<file path="config.mk">
export PLATFORM = asap7
export DESIGN_NAME = arc4_decrypt_fsm
export DESIGN_NICKNAME = d
export VERILOG_FILES = /design/src/rtl/arc4_decrypt_fsm.sv
export SDC_FILE = /design/constraint.sdc
export NUM_CORES = 1
export LEC_CHECK = 0
export ABC_CLOCK_PERIOD_IN_PS = 340
export BUFFER_PORTS_ARGS = -buffer_cell BUFx2_ASAP7_75t_R
export CAP_MARGIN = 20
export CORE_MARGIN = 0.75
export CORE_UTILIZATION = 40
export CORNER = BC
export CTS_BUF_LIST = BUFx16f_ASAP7_75t_R
export DETAILED_ROUTE_END_ITERATION = 8
export GPL_TIMING_DRIVEN = 0
export HOLD_SLACK_MARGIN = 6.0
export PLACE_DENSITY = 0.63
export RECOVER_POWER = 100
export REMOVE_ABC_BUFFERS = 1
export SLEW_MARGIN = 20
export SYNTH_ARGS = -nofsm -noshare
export SYNTH_HDL_FRONTEND = slang
export SYNTH_SLANG_ARGS = --single-unit
export TNS_END_PERCENT = 5
</file>
<file path="constraint.sdc">
# times in ps, capacitances in fF
create_clock -name clk -period 340 [get_ports clk]
set_input_delay 34 -clock clk [delete_from_list [all_inputs] [get_ports clk]]
set_output_delay 34 -clock clk [all_outputs]
set_load 2 [all_outputs]
</file>
<file path="src/rtl/arc4_decrypt_fsm.sv">
// RC4 keystream generation (PRGA) and decryption controller for the ARC4 decryptor.
// Runs after key scheduling: swaps S[i]/S[j], XORs S[S[i]+S[j]] with ciphertext, writes plaintext.
`timescale 1ns/1ps
module arc4_decrypt_fsm #(
  parameter int MSG_LEN  = 32,
  parameter int MSG_AW   = 5,
  parameter bit CHECK_EN = 1'b1
) (
  input  logic              clk,
  input  logic              reset,
  input  logic              start,
  output logic              done,
  output logic              bad,
  output logic [7:0]        s_addr,
  output logic [7:0]        s_wrdata,
  output logic              s_wren,
  input  logic [7:0]        s_q,
  output logic [MSG_AW-1:0] enc_addr,
  input  logic [7:0]        enc_q,
  output logic [MSG_AW-1:0] dec_addr,
  output logic [7:0]        dec_wrdata,
  output logic              dec_wren
);

  typedef enum logic [3:0] {
    S_IDLE, S_RD_SI, S_WT_SI, S_LD_SI, S_RD_SJ, S_WT_SJ, S_LD_SJ, S_WR_SI,
    S_WR_SJ, S_RD_F, S_WT_F, S_LD_F, S_WR_DEC, S_NEXT, S_DONE
  } state_t;

  localparam logic [MSG_AW-1:0] LAST_K = MSG_AW'(MSG_LEN - 1);

  state_t              state_q, state_d;
  logic [7:0]          i_q, i_d, j_q, j_d, si_q, si_d, sj_q, sj_d, f_q, f_d, ek_q, ek_d;
  logic [MSG_AW-1:0]   k_q, k_d;
  logic                bad_q, bad_d, done_q, done_d;
  logic [7:0]          s_addr_q, s_addr_d, s_wrdata_q, s_wrdata_d;
  logic                s_wren_q, s_wren_d, dec_wren_q, dec_wren_d;
  logic [MSG_AW-1:0]   enc_addr_q, enc_addr_d, dec_addr_q, dec_addr_d;
  logic [7:0]          dec_wrdata_q, dec_wrdata_d;

  // Accepted plaintext alphabet: space and lowercase letters.
  function automatic logic is_valid(input logic [7:0] b);
    return (b == 8'h20) || ((b >= 8'h61) && (b <= 8'h7A));
  endfunction

  always_comb begin
    state_d = state_q;
    i_d     = i_q;
    j_d     = j_q;
    si_d    = si_q;
    sj_d    = sj_q;
    f_d     = f_q;
    ek_d    = ek_q;
    k_d     = k_q;
    bad_d   = bad_q;
    unique case (state_q)
      S_IDLE: if (start) begin
        i_d     = 8'd1;
        j_d     = 8'd0;
        k_d     = '0;
        bad_d   = 1'b0;
        state_d = S_RD_SI;
      end
      S_RD_SI: state_d = S_WT_SI;
      S_WT_SI: state_d = S_LD_SI;
      S_LD_SI: begin
        si_d    = s_q;
        j_d     = j_q + s_q;
        state_d = S_RD_SJ;
      end
      S_RD_SJ: state_d = S_WT_SJ;
      S_WT_SJ: state_d = S_LD_SJ;
      S_LD_SJ: begin
        sj_d    = s_q;
        state_d = S_WR_SI;
      end
      S_WR_SI: state_d = S_WR_SJ;
      S_WR_SJ: state_d = S_RD_F;
      S_RD_F:  state_d = S_WT_F;
      S_WT_F:  state_d = S_LD_F;
      S_LD_F: begin
        f_d     = s_q;
        ek_d    = enc_q;
        state_d = S_WR_DEC;
      end
      S_WR_DEC: begin
        if (CHECK_EN && !is_valid(f_q ^ ek_q)) bad_d = 1'b1;
        state_d = S_NEXT;
      end
      S_NEXT: begin
        if ((k_q == LAST_K) || bad_q) begin
          state_d = S_DONE;
        end else begin
          k_d     = k_q + MSG_AW'(1);
          i_d     = i_q + 8'd1;
          state_d = S_RD_SI;
        end
      end
      S_DONE:  state_d = S_IDLE;
      default: state_d = S_IDLE;
    endcase

    // Outputs are decoded from the next state so they leave the flops aligned with that state.
    s_addr_d     = '0;
    s_wrdata_d   = '0;
    s_wren_d     = 1'b0;
    enc_addr_d   = '0;
    dec_addr_d   = '0;
    dec_wrdata_d = '0;
    dec_wren_d   = 1'b0;
    done_d       = 1'b0;
    unique case (state_d)
      S_RD_SI, S_WT_SI, S_LD_SI: s_addr_d = i_d;
      S_RD_SJ, S_WT_SJ, S_LD_SJ: s_addr_d = j_d;
      S_WR_SI: begin
        s_addr_d   = i_d;
        s_wrdata_d = sj_d;
        s_wren_d   = 1'b1;
      end
      S_WR_SJ: begin
        s_addr_d   = j_d;
        s_wrdata_d = si_d;
        s_wren_d   = 1'b1;
      end
      S_RD_F, S_WT_F, S_LD_F: begin
        s_addr_d   = si_d + sj_d;
        enc_addr_d = k_d;
      end
      S_WR_DEC: begin
        dec_addr_d   = k_d;
        dec_wrdata_d = f_d ^ ek_d;
        dec_wren_d   = 1'b1;
      end
      S_DONE:  done_d = 1'b1;
      default: ;
    endcase
  end

  always_ff @(posedge clk or negedge reset) begin
    if (!reset) begin
      state_q      <= S_IDLE;
      i_q          <= '0;
      j_q          <= '0;
      si_q         <= '0;
      sj_q         <= '0;
      f_q          <= '0;
      ek_q         <= '0;
      k_q          <= '0;
      bad_q        <= 1'b0;
      done_q       <= 1'b0;
      s_addr_q     <= '0;
      s_wrdata_q   <= '0;
      s_wren_q     <= 1'b0;
      enc_addr_q   <= '0;
      dec_addr_q   <= '0;
      dec_wrdata_q <= '0;
      dec_wren_q   <= 1'b0;
    end else begin
      state_q      <= state_d;
      i_q          <= i_d;
      j_q          <= j_d;
      si_q         <= si_d;
      sj_q         <= sj_d;
      f_q          <= f_d;
      ek_q         <= ek_d;
      k_q          <= k_d;
      bad_q        <= bad_d;
      done_q       <= done_d;
      s_addr_q     <= s_addr_d;
      s_wrdata_q   <= s_wrdata_d;
      s_wren_q     <= s_wren_d;
      enc_addr_q   <= enc_addr_d;
      dec_addr_q   <= dec_addr_d;
      dec_wrdata_q <= dec_wrdata_d;
      dec_wren_q   <= dec_wren_d;
    end
  end

  assign done       = done_q;
  assign bad        = bad_q;
  assign s_addr     = s_addr_q;
  assign s_wrdata   = s_wrdata_q;
  assign s_wren     = s_wren_q;
  assign enc_addr   = enc_addr_q;
  assign dec_addr   = dec_addr_q;
  assign dec_wrdata = dec_wrdata_q;
  assign dec_wren   = dec_wren_q;

endmodule

</file>
# [Word-level counts from Yosys, hierarchy flattened]
# Cells that the tools add are included.
# Widths: inputs -> output; s select.
[op_classes] n_addsub=4 n_lt_le_gt_ge=2 n_eq_ne=30 muxes=26 n_bitwise=2 n_reduce_logical=10
[ops] cell="$mux 8" count=8
[ops] cell="$pmux 4 s14" count=1
[ops] cell="$eq 4x4->1 const B" count=12
[ops] cell="$pmux 8 s2" count=3
[ops] cell="$eq 4x3->1 const B" count=8
[ops] cell="$pmux 8 s3" count=1
[ops] cell="$mux 5" count=4
[ops] cell="$add 8x8->8" count=2
[ops] cell="$eq 4x2->1 const B" count=4
[ops] cell="$xor 8x8->8" count=2
[ops] cell="$pmux 5 s2" count=1
[ops] cell="$add 8x1->8 const B" count=1
[ops] cell="$eq 4x1->1 const B" count=2
[ops] cell="$eq 8x6->1 const B" count=1
[ops] cell="$ge 8x7->1 const B" count=1
[ops] cell="$le 8x7->1 const B" count=1
[ops] cell="$mux 4" count=2
[ops] cell="$reduce_or 4->1" count=2
[ops] cell="$add 5x1->5 const B" count=1
[ops] cell="$eq 5x5->1 const B" count=1
[ops] cell="$mux 1" count=5
[ops] cell="$logic_not 4->1" count=1
[ops] cell="$ne 2x2->1 const B" count=2
[ops] cell="$reduce_and 3->1" count=1
[ops] cell="6 further kinds" count=7
[totals] reg_bits=95 input_bits=19 out_inout_bits=38 elab_cells=91

# [Depth between registers and ports, before layout]
# Gate-level depths: netlist of run 1.
[depth] depth_word=7 ltp_mapped=11 ltp_nobuf=10

# [Worst setup path before layout of run 1]
# Ideal clock, no wire load.
[synth_path] path_kind="reg-to-reg" from="register state_q[3]" to="register s_addr_q[5] (netlist: s_addr[5])" setup_time_ps=14.9 arrival_ps=245.4 required_ps=325.1 slack_ps=79.7 stages_incl_launch_ff=11 n_path_buf=2 period_less_slack_ps=260.3 cell_sequence="DFFASRHQNx1 > BUFx3 > AND2x2 > AND2x2 > OA21x2 > BUFx2 > XOR2x2 > AND2x2 > AO221x1 > XNOR2x1 > AO221x1"
[synth_between] word_cells_on_any_way=36 classes_between="add/sub: 1; eq/ne: 24; mux: 7; reduce/logical: 4"
[synth_lines] element="from (decl)" line_no="32" text="state_t state_q, state_d;"
[synth_lines] element="from (signal assigned)" line_no="159" text="state_q <= state_d;"
[synth_lines] element="$eq 4x2->1" line_no="56" text="unique case (state_q)"
[synth_lines] element="$mux 8" line_no="56"
[synth_lines] element="net si_d[3]" line_no="33" text="logic [7:0] i_q, i_d, j_q, j_d, si_q, si_d, sj_q, sj_d, f_q, f_d, ek_q, ek_d;"
[synth_lines] element="$add 8x8->8" line_no="126" text="s_addr_d = si_d + sj_d;"
[synth_lines] element="$pmux 8 s3" line_no="112" text="unique case (state_d)"
[synth_lines] element="net s_addr_d[5]" line_no="36" text="logic [7:0] s_addr_q, s_addr_d, s_wrdata_q, s_wrdata_d;"
[synth_lines] element="to (signal assigned)" line_no="169" text="s_addr_q <= s_addr_d;"
[synth_lines] element="to (decl)" line_no="36"
# The timed path passes the listed nets, and every way through them passes these cells.
# A chain may end at the register's enable or synchronous reset.

# [Worst setup path after layout of run 1]
[layout_path] from="register state_q[1]" to="register s_addr_q[5] (netlist: s_addr[5])"
# The elaborated chain is that of the path after synthesis.

==> impl_metrics.tcl, run 1 <==
set metrics [dict create \
    status "complete, no violations" \
    synth.distinct_cells 37 \
    rsz0062_at_grt "false" \
    avgSynthCellArea_um2 0.149 \
    critical_path_class "reg -> reg" \
    cts.sinks 95 \
    layout_min_cycle_time_ps 324 \
    finalSetupViolations 0 \
    gr-usage-all-layers 0.0798 \
    hold_slack_ps 9.27 \
    drt_wl_total_um 1470 \
    tightest_slew_ps 213 \
    design.die.area_um2 233 \
    drive_gt1_frac 0.334 \
    p_per_area_nw_per_um2 26500 \
    vias 5038 \
    fp.dieW_um 15.3 \
    hpwl_um 1110 \
    ys.flop_type "DFFASRHQNx1" \
    cts_root_buf "BUFx16f" \
    place_congestion 0.572 \
    area.sequential_um2 36.0 \
    nNetsFinal 668 \
    clock_latency_ps 39 \
    area_growth_pct 16.7 \
    nFillCells 922 \
    async_flop_share 1.00 \
    max_cap_violations 0 \
    cp.arrival_ps 346 \
    ant_nets 0 \
    hold_viol 0 \
    total_power_mw 2.35 \
    multi_input_area_um2 34.7 \
    timing.critical_path.fanout_max 14 \
    required_ps 362 \
    io_pins 57 \
    fmax_ghz 3.08 \
    crit_path_top_delay_cell "DFFASRHQNx1" \
    syn_area_um2 75.9 \
    port_buffers 56 \
    drtPass1Iterations 4 \
    path_cells "NOR2x1, NAND2x2, AOI21x1, MAJx2, MAJx2, AO221x1, XNOR2x1, AO221x1" \
    leakagePower_nw 44.3 \
    grt_max_degree 44 \
    drv_slew 0 \
    relSlewSlack 0.334 \
    ys_ff_latch 95 \
    cts_buffers 9 \
    critPathCaptureType "register" \
    hp-class "in -> async" \
    htreeDepth 3 \
    seq_area_frac_synth 0.475 \
    grt_pass1_vias 4691 \
    fin_tns_setup_ps 0 \
    yosys_warnings 1 \
    cts_buffer_depth 2 \
    period_share 0.954 \
    drt_iter0_drc 142 \
    start_util 0.410 \
    max_stage_delay_ps 75 \
    clkTransAtPathRegs_ps 11 \
    vias_per_cell 6.70 \
    grt_pass1_wl_um 2330 \
    n_antenna_cell 0 \
    cp-start-kind "register" \
    die_y_um 15.3 \
    rows 50 \
    worst_ir_drop_vdd_v 0.00585 \
    wl_per_cell_um 1.95 \
    skew_ps 3.64 \
    cts_tree "built" \
    grt_overflow 0 \
    syn_inst 511 \
    drcViolationCount 0 \
    core_um2 185 \
]
## area by class of cell
class,instances,share of cell area
inverter,72,0.0357
clock buffer,9,0.0326
sequential,95,0.407
tap,100,0.0329
clock inverter,6,0.00428
tie,95,0.0469
timing repair buffer,59,0.0486
multi-input combinational,316,0.392
## logic make-up (layout without fill, tap and decap cells)
family,Yosys count,count (layout),share of synthesized area
AO/OA/AOI/OAI,121,121,0.186
adder cells (fa/ha/maj),9,9,0.0165
other,1,95,0.000576
flip-flops,95,95,0.475
buffers and inverters,99,146,0.0684
AND/OR/NAND/NOR,149,149,0.176
XOR/XNOR,37,37,0.0784
## layout by cell type (no fill, tap or decap), types with 10 or more instances in the layout
cell and n:
DFFASRHQNx1 95, OAI21x1 11, XOR2x2 17, OR3x1 12, AOI21x1 11, XNOR2x2 19, TIEHIx1 95, NAND2x1 41
INVx1 72, AO32x1 10, AND3x1 26, AO21x1 25, BUFx2 59, NOR2x1 10, AND2x2 37, OA21x2 32
## sequential cells by signal, summed over array words and instances, names as in the netlist, 8 cells and up
name / count
sj_q: 8
si_q: 8
f_q: 8
s_wrdata: 8
i_q: 8
ek_q: 8
dec_wrdata: 8
j_q: 8
s_addr: 8
## synthesized netlist by cell type (2+ instances only)
| master | count | area, um2 |
|---|---|---|
| AO221x1 | 7 | 1.02 |
| MAJx2 | 8 | 1.05 |
| OA21x2 | 32 | 3.27 |
| INVx1 | 72 | 3.15 |
| BUFx2 | 22 | 1.60 |
| AO222x2 | 4 | 0.700 |
| BUFx3 | 5 | 0.437 |
| OR4x1 | 6 | 0.612 |
| OAI21x1 | 11 | 1.28 |
| AOI21x1 | 11 | 1.28 |
| AND4x1 | 3 | 0.306 |
| DFFASRHQNx1 | 95 | 36.0 |
| AO22x1 | 3 | 0.394 |
| OR2x2 | 8 | 0.700 |
| NOR2x1 | 11 | 0.962 |
| AND3x1 | 26 | 2.27 |
| OA31x2 | 2 | 0.437 |
| OA211x2 | 9 | 1.05 |
| AO21x1 | 25 | 2.19 |
| OR3x1 | 9 | 0.787 |
| OR5x1 | 2 | 0.233 |
| OR3x2 | 3 | 0.306 |
| AO31x2 | 3 | 0.700 |
| XNOR2x2 | 19 | 3.05 |
| AO32x1 | 10 | 1.17 |
| AND2x2 | 37 | 3.24 |
| NAND2x1 | 42 | 3.67 |
| XOR2x2 | 17 | 2.73 |
## through the flow
step	area (um2)	instances	setup WS (ps)	util
final	88.5	752	15.5	0.478
after floorplan	78.0	578	42.5	-
after global placement	85.0	734	5.65	0.459
after CTS	89.0	752	1.74	0.480
after global routing	88.5	752	4.64	0.478
after detailed placement	85.6	736	3.96	0.462
## where the power goes
group          internal (mW)  total (mW)  leakage (nW)  switching (mW)
combinational          0.646        1.25          30.7           0.602
clock                  0.247       0.413          3.16           0.166
sequential             0.556       0.688          10.4           0.131
total                   1.45        2.35          44.3           0.900
## critical path: cells and delay by family, from the launching register on
family          cells  cell delay (ps)
compound gates      3               73
simple gates        2               88
xor+xnor            1               13
fa+ha+maj           2               54
flops               1               75
## per-layer routing
metal  wire length [um]  track usage  share of wire
M2                  540        0.179           0.37
M3                  740        0.161           0.50
M4                  145       0.0248          0.099
M5                   43       0.0271          0.029
M6                    0            0              0
M7                    0            0              0
## path summary, 6_finish.rpt
| path | start | endpoint | slack [ps] | cells after the start |
|---|---|---|---|---|
| setup reg to reg | state_q[1]$_DFF_PN0_ | s_addr[5]$_DFF_PN0_ | 16 | 8 |
| max in group asynchronous | reset | i_q[6]$_DFF_PN0_ | 237 | 3 |
| hold reg to reg | sj_q[1]$_DFF_PN0_ | sj_q[1]$_DFF_PN0_ | 42 | 1 |
| min in group clk | enc_q[1] | ek_q[1]$_DFF_PN0_ | 11 | 2 |
| hold / removal | reset | dec_wrdata[4]$_DFF_PN0_ | 9 | 2 |
| setup / recovery | state_q[1]$_DFF_PN0_ | s_addr[5]$_DFF_PN0_ | 16 | 8 |
## repair_timing
action / CTS / global route
resized for setup: 0 / 3
setup endpoints to repair: 0 / 16
endpoints found under the hold margin: 11 / 0
hold buffers: 1 / 0
setup buffers: 0 / 0
(Power assumes the default switching activity.)
==> inputs of run 2 (changes only) <==
CTS_BUF_LIST = BUFx8_ASAP7_75t_R   (was BUFx16f_ASAP7_75t_R)
==> run 2 against run 1 <==
- first-iteration DRC count grew 23%
- total power shrank 5.3%
- via count grew 0.24%
- wire length shrank 0.54%
- critical path type unchanged
- largest cell class unchanged
- highest routed layer unchanged
==> impl_metrics.tcl, run 2 (synthesis results as in run 1) <==
set metrics [dict create \
    status "complete, no violations" \
    area_growth_pct 15.5 \
    wl_per_cell_um 1.94 \
    htreeDepth 3 \
    multi_input_area_um2 34.7 \
    leakagePower_nw 43.1 \
    clock_latency_ps 42 \
    place_ws_ps 3.96 \
    drt_wl_total_um 1460 \
    cp.arrival_ps 350 \
    fp.dieW_um 15.3 \
    hpwl_um 1110 \
    grt_max_degree 44 \
    critical_path_class "reg -> reg" \
    finalSetupViolations 0 \
    ant_nets 0 \
    area.sequential_um2 36.0 \
    hold_slack_ps 7.61 \
    place_congestion 0.572 \
    rows 50 \
    fmax_ghz 3.10 \
    grt_pass1_wl_um 2330 \
    drive_gt1_frac 0.337 \
    cts_buffer_depth 2 \
    relSlewSlack 0.337 \
    vias 5050 \
    worst_ir_drop_vdd_v 0.00619 \
    crit_path_top_delay_cell "DFFASRHQNx1" \
    timing.critical_path.fanout_max 14 \
    cp-start-kind "register" \
    critPathCaptureType "register" \
    drtPass1Iterations 2 \
    cts.sinks 95 \
    hold_viol 0 \
    tightest_slew_ps 212 \
    drcViolationCount 0 \
    grt_pass1_vias 4675 \
    skew_ps 3.37 \
    nNetsFinal 671 \
    layout_min_cycle_time_ps 323 \
    p_per_area_nw_per_um2 25400 \
    total_power_mw 2.22 \
    io_pins 57 \
    n_antenna_cell 0 \
    cts_root_buf "BUFx8" \
    path_cells "NOR2x1, AND2x2, OA21x2, XOR2x2, AND2x2, AO221x1, XNOR2x1, AO221x1" \
    design.die.area_um2 233 \
    fin_ws_ps 16.9 \
    drv_slew 0 \
    max_cap_violations 0 \
    vias_per_cell 6.69 \
    period_share 0.950 \
    cts_tree "built" \
    port_buffers 56 \
    cts_buffers 9 \
    grt_overflow 0 \
    fin_tns_setup_ps 0 \
    gr-usage-all-layers 0.0800 \
    rsz0062_at_grt "false" \
    final_cell_mix "DFFASRHQNx1, TIEHIx1, INVx1, BUFx2, NAND2x1" \
    nFillCells 931 \
    cts_setup_buffers 0 \
    core_um2 185 \
    max_stage_delay_ps 76 \
    hp-class "in -> reg" \
    drt_iter0_drc 174 \
    required_ps 367 \
    clkTransAtPathRegs_ps 14 \
    start_util 0.410 \
    die_y_um 15.3 \
]
## run 2: per-stage QoR
| stage | cell area [um2] | instances | util |
|---|---|---|---|
| after floorplan | 78.0 | 578 | - |
| after global placement | 85.0 | 734 | 0.459 |
| after detailed placement | 85.6 | 736 | 0.462 |
| after CTS | 87.9 | 753 | 0.475 |
| after global routing | 87.7 | 755 | 0.473 |
| final | 87.7 | 755 | 0.473 |
## run 2: path summary, 6_finish.rpt
kind	from	slack, ps	depth (start not counted)	endpoint
max	state_q[1]$_DFF_PN0_	17	8	s_addr[5]$_DFF_PN0_
min reg2reg	sj_q[1]$_DFF_PN0_	42	1	sj_q[1]$_DFF_PN0_
max in group asynchronous	reset	261	3	i_q[0]$_DFF_PN0_
max reg2reg	state_q[1]$_DFF_PN0_	17	8	s_addr[5]$_DFF_PN0_
min in group asynchronous	reset	18	3	dec_wrdata[4]$_DFF_PN0_
min	enc_q[3]	8	2	ek_q[3]$_DFF_PN0_
## run 2: where the power goes
part | switching [mW] | internal, mW
registers | 0.131 | 0.555
clock network | 0.141 | 0.151
logic | 0.600 | 0.646
## run 2: worst max-delay path: cells and delay by family (launching register included)
family / cells / cell delay [ps]
AND/OR/NAND/NOR: 3 / 101
AO/OA/AOI/OAI: 3 / 78
flip-flops: 1 / 76
XOR/XNOR: 2 / 48
## run 2: layout make-up
cell class	count	share of cell area
sequential	95	0.411
tap	100	0.0333
multi-input combinational	316	0.396
tie	95	0.0474
clock inverter	4	0.00299
timing repair buffer	62	0.0516
clock buffer	11	0.0220
inverter	72	0.0361
## run 2: repair_timing
action | in CTS | in global routing
hold buffers | 2 | 2
endpoints found under the hold margin | 11 | 2
gates resized for setup | 0 | 3
endpoints found under the setup margin | 0 | 16
## run 2: routing by layer
metal  routed length, um  part of all wire  vias to the layer above  global-route usage
M5                    46             0.031                        0              0.0279
M6                     0                 0                        0                   0
M7                     0                 0                        -                   0
M4                   140             0.096                       45              0.0240
M1                     -                 -                     1878                   -
M3                   728              0.50                      278               0.159
M2                   547              0.37                     2849               0.182
==> inputs of run 3 (changes only) <==
ABC_CLOCK_PERIOD_IN_PS = 358   (was 340)
CORE_UTILIZATION = 42   (was 40)
PLACE_DENSITY = 0.65   (was 0.63)
clock period = 358 ps   (was 340 ps; I/O delays follow)
==> run 3 against run 2 <==
- die area is 4.3% lower
- combinational power is 6% lower
- sequential power decreased by 5.4%
- global-route usage increased by 0.39 points
- final cell count decreased by 0.53%
- register-to-register slack got worse by 4 ps
- clock power shrank 4%
- setup slack lost 4.0 ps
- critical endpoint is now s_addr[7]$_DFF_PN0_
- highest routed layer unchanged
==> impl_metrics.tcl, run 3 (synthesis results as in run 1) <==
set metrics [dict create \
    rsz0062_at_grt "false" \
    swShare 0.393 \
    final_cell_mix "DFFASRHQNx1, TIEHIx1, INVx1, BUFx2, NAND2x1" \
    pwr-share-comb 0.560 \
    vias_per_cell 6.68 \
    grt_overflow 0 \
    seqPwrFrac 0.307 \
    cp-endpoint "s_addr[7]$_DFF_PN0_" \
    n_antenna_cell 0 \
    r2r_slack_ps 13 \
    fp.dieW_um 14.9 \
    skew_ps 3.11 \
    start_util 0.428 \
    drt_iter0_drc 114 \
    gr-usage-m2 0.194 \
    cts_tree "built" \
    hp-class "in -> reg" \
    m4_usage 0.0218 \
    gr-usage-all-layers 0.0838 \
    cts.sinks 95 \
    drive_gt1_frac 0.329 \
    utilization 0.493 \
    cts_setup_buffers 0 \
    drt_wl_total_um 1480 \
    status "complete, no violations" \
    drtPass1Iterations 4 \
    drv_slew 0 \
    wl_per_cell_um 1.97 \
    required_ps 395 \
    clkTransAtPathRegs_ps 15 \
    layout_min_cycle_time_ps 345 \
    worst_ir_drop_vdd_v 0.00615 \
    r2r_end "s_addr[7]$_DFF_PN0_" \
    fmax_ghz 2.90 \
    worstSetupStartpoint "state_q[1]$_DFF_PN0_" \
    place_congestion 0.582 \
    hold_viol 0 \
    hold_depth 2 \
    critPathCaptureType "register" \
    ctsHoldBuffers 1 \
    grt_pass1_wl_um 2380 \
    cts_root_buf "BUFx8" \
    leakagePower_nw 42.8 \
    vias 5020 \
    clock_latency_ps 42 \
    place_ws_ps 21.9 \
    p_per_area_nw_per_um2 24200 \
    core_um2 177 \
    io_pins 57 \
    rows 49 \
    nNetsFinal 668 \
    use_m3 0.168 \
    cp-start-kind "register" \
    max_cap_violations 0 \
    p_sw_mw 0.831 \
    die_y_um 14.9 \
    relSlewSlack 0.365 \
    cp.arrival_ps 382 \
    drcViolationCount 0 \
    port_buffers 56 \
    fin_tns_setup_ps 0 \
    r2r-start "state_q[1]$_DFF_PN0_" \
    hpwl_um 1090 \
    cts_buffer_depth 2 \
    period_share 0.964 \
    finalSetupViolations 0 \
    design.die.area_um2 223 \
    tightest_slew_ps 203 \
    cts_buffers 9 \
    critical_path_class "reg -> reg" \
    grt_pass1_vias 4739 \
    htreeDepth 3 \
    post_cts_resized 0 \
    clockPowerShare 0.133 \
    ant_nets 0 \
    power.internal_mw 1.28 \
    grt.busiest_layer "M2" \
    reg2regPathDepth 8 \
    grt_max_degree 44 \
    fin_ws_ps 12.9 \
    area_growth_pct 15.0 \
    timing.critical_path.fanout_max 14 \
]
-- run 3: changes by cell type in the layout (fill, tap and decap cells not counted), sizes merged --
cell | before | now
BUF | 73 | 70
INV | 76 | 77
-- run 3: worst min-delay path by stage --
stage	start	end	slack, ps
finish	enc_q[1]	ek_q[1]$_DFF_PN0_	9
floorplan	reset	bad$_DFFE_PN0P_	19
CTS	enc_q[5]	ek_q[5]$_DFF_PN0_	8
global route	enc_q[5]	ek_q[5]$_DFF_PN0_	7
global placement	sj_q[5]$_DFF_PN0_	sj_q[5]$_DFF_PN0_	42
detailed placement	sj_q[1]$_DFF_PN0_	sj_q[1]$_DFF_PN0_	42
-- run 3: power groups by stage --
| stage | logic [mW] | registers (mW) | clock network (mW) |
|---|---|---|---|
| 2_1_floorplan | 1.02 | 0.642 | 0 |
| 3_3_place_gp | 1.17 | 0.655 | 0 |
| 3_5_place_dp | 1.18 | 0.657 | 0 |
| 4_1_cts | 1.19 | 0.649 | 0.285 |
| 5_1_grt | 1.23 | 0.657 | 0.298 |
| 6_report | 1.18 | 0.649 | 0.281 |
-- run 3: final cells by class --
cell class | instances | area [um2]
clock inverter | 5 | 0.292
tap | 98 | 2.86
multi-input combinational | 316 | 34.6
tie | 95 | 4.16
sequential | 95 | 36.0
timing repair buffer | 59 | 4.30
clock buffer | 11 | 1.92
inverter | 72 | 3.15
fill | 935 | 89.9
-- run 3: critical path, cell delays in order, from the launching register on --
cell	delay [ps]
DFFASRHQNx1	73
NOR2x1	42
NAND2x1	62
AOI21x1	27
MAJx2	33
MAJx2	23
AO221x1	29
AND3x1	15
OR4x1	28
-- run 3: metal layers --
metal,wire (um),share of wire,up-vias
M5,36,0.024,0
M2,563,0.38,2839
M3,751,0.51,268
M4,129,0.087,39
M7,0,0,-
M6,0,0,0
M1,-,-,1874
-- run 3: per-stage QoR --
stage	instances	power, mW	instance area, um2	hold slack (ps)
final	751	2.11	87.3	8.66
after global routing	751	2.19	87.3	6.91
after CTS	751	2.12	87.8	8.16
after detailed placement	734	1.84	85.6	42.3
after global placement	732	1.83	84.9	41.7
after floorplan	578	1.66	78.0	18.9
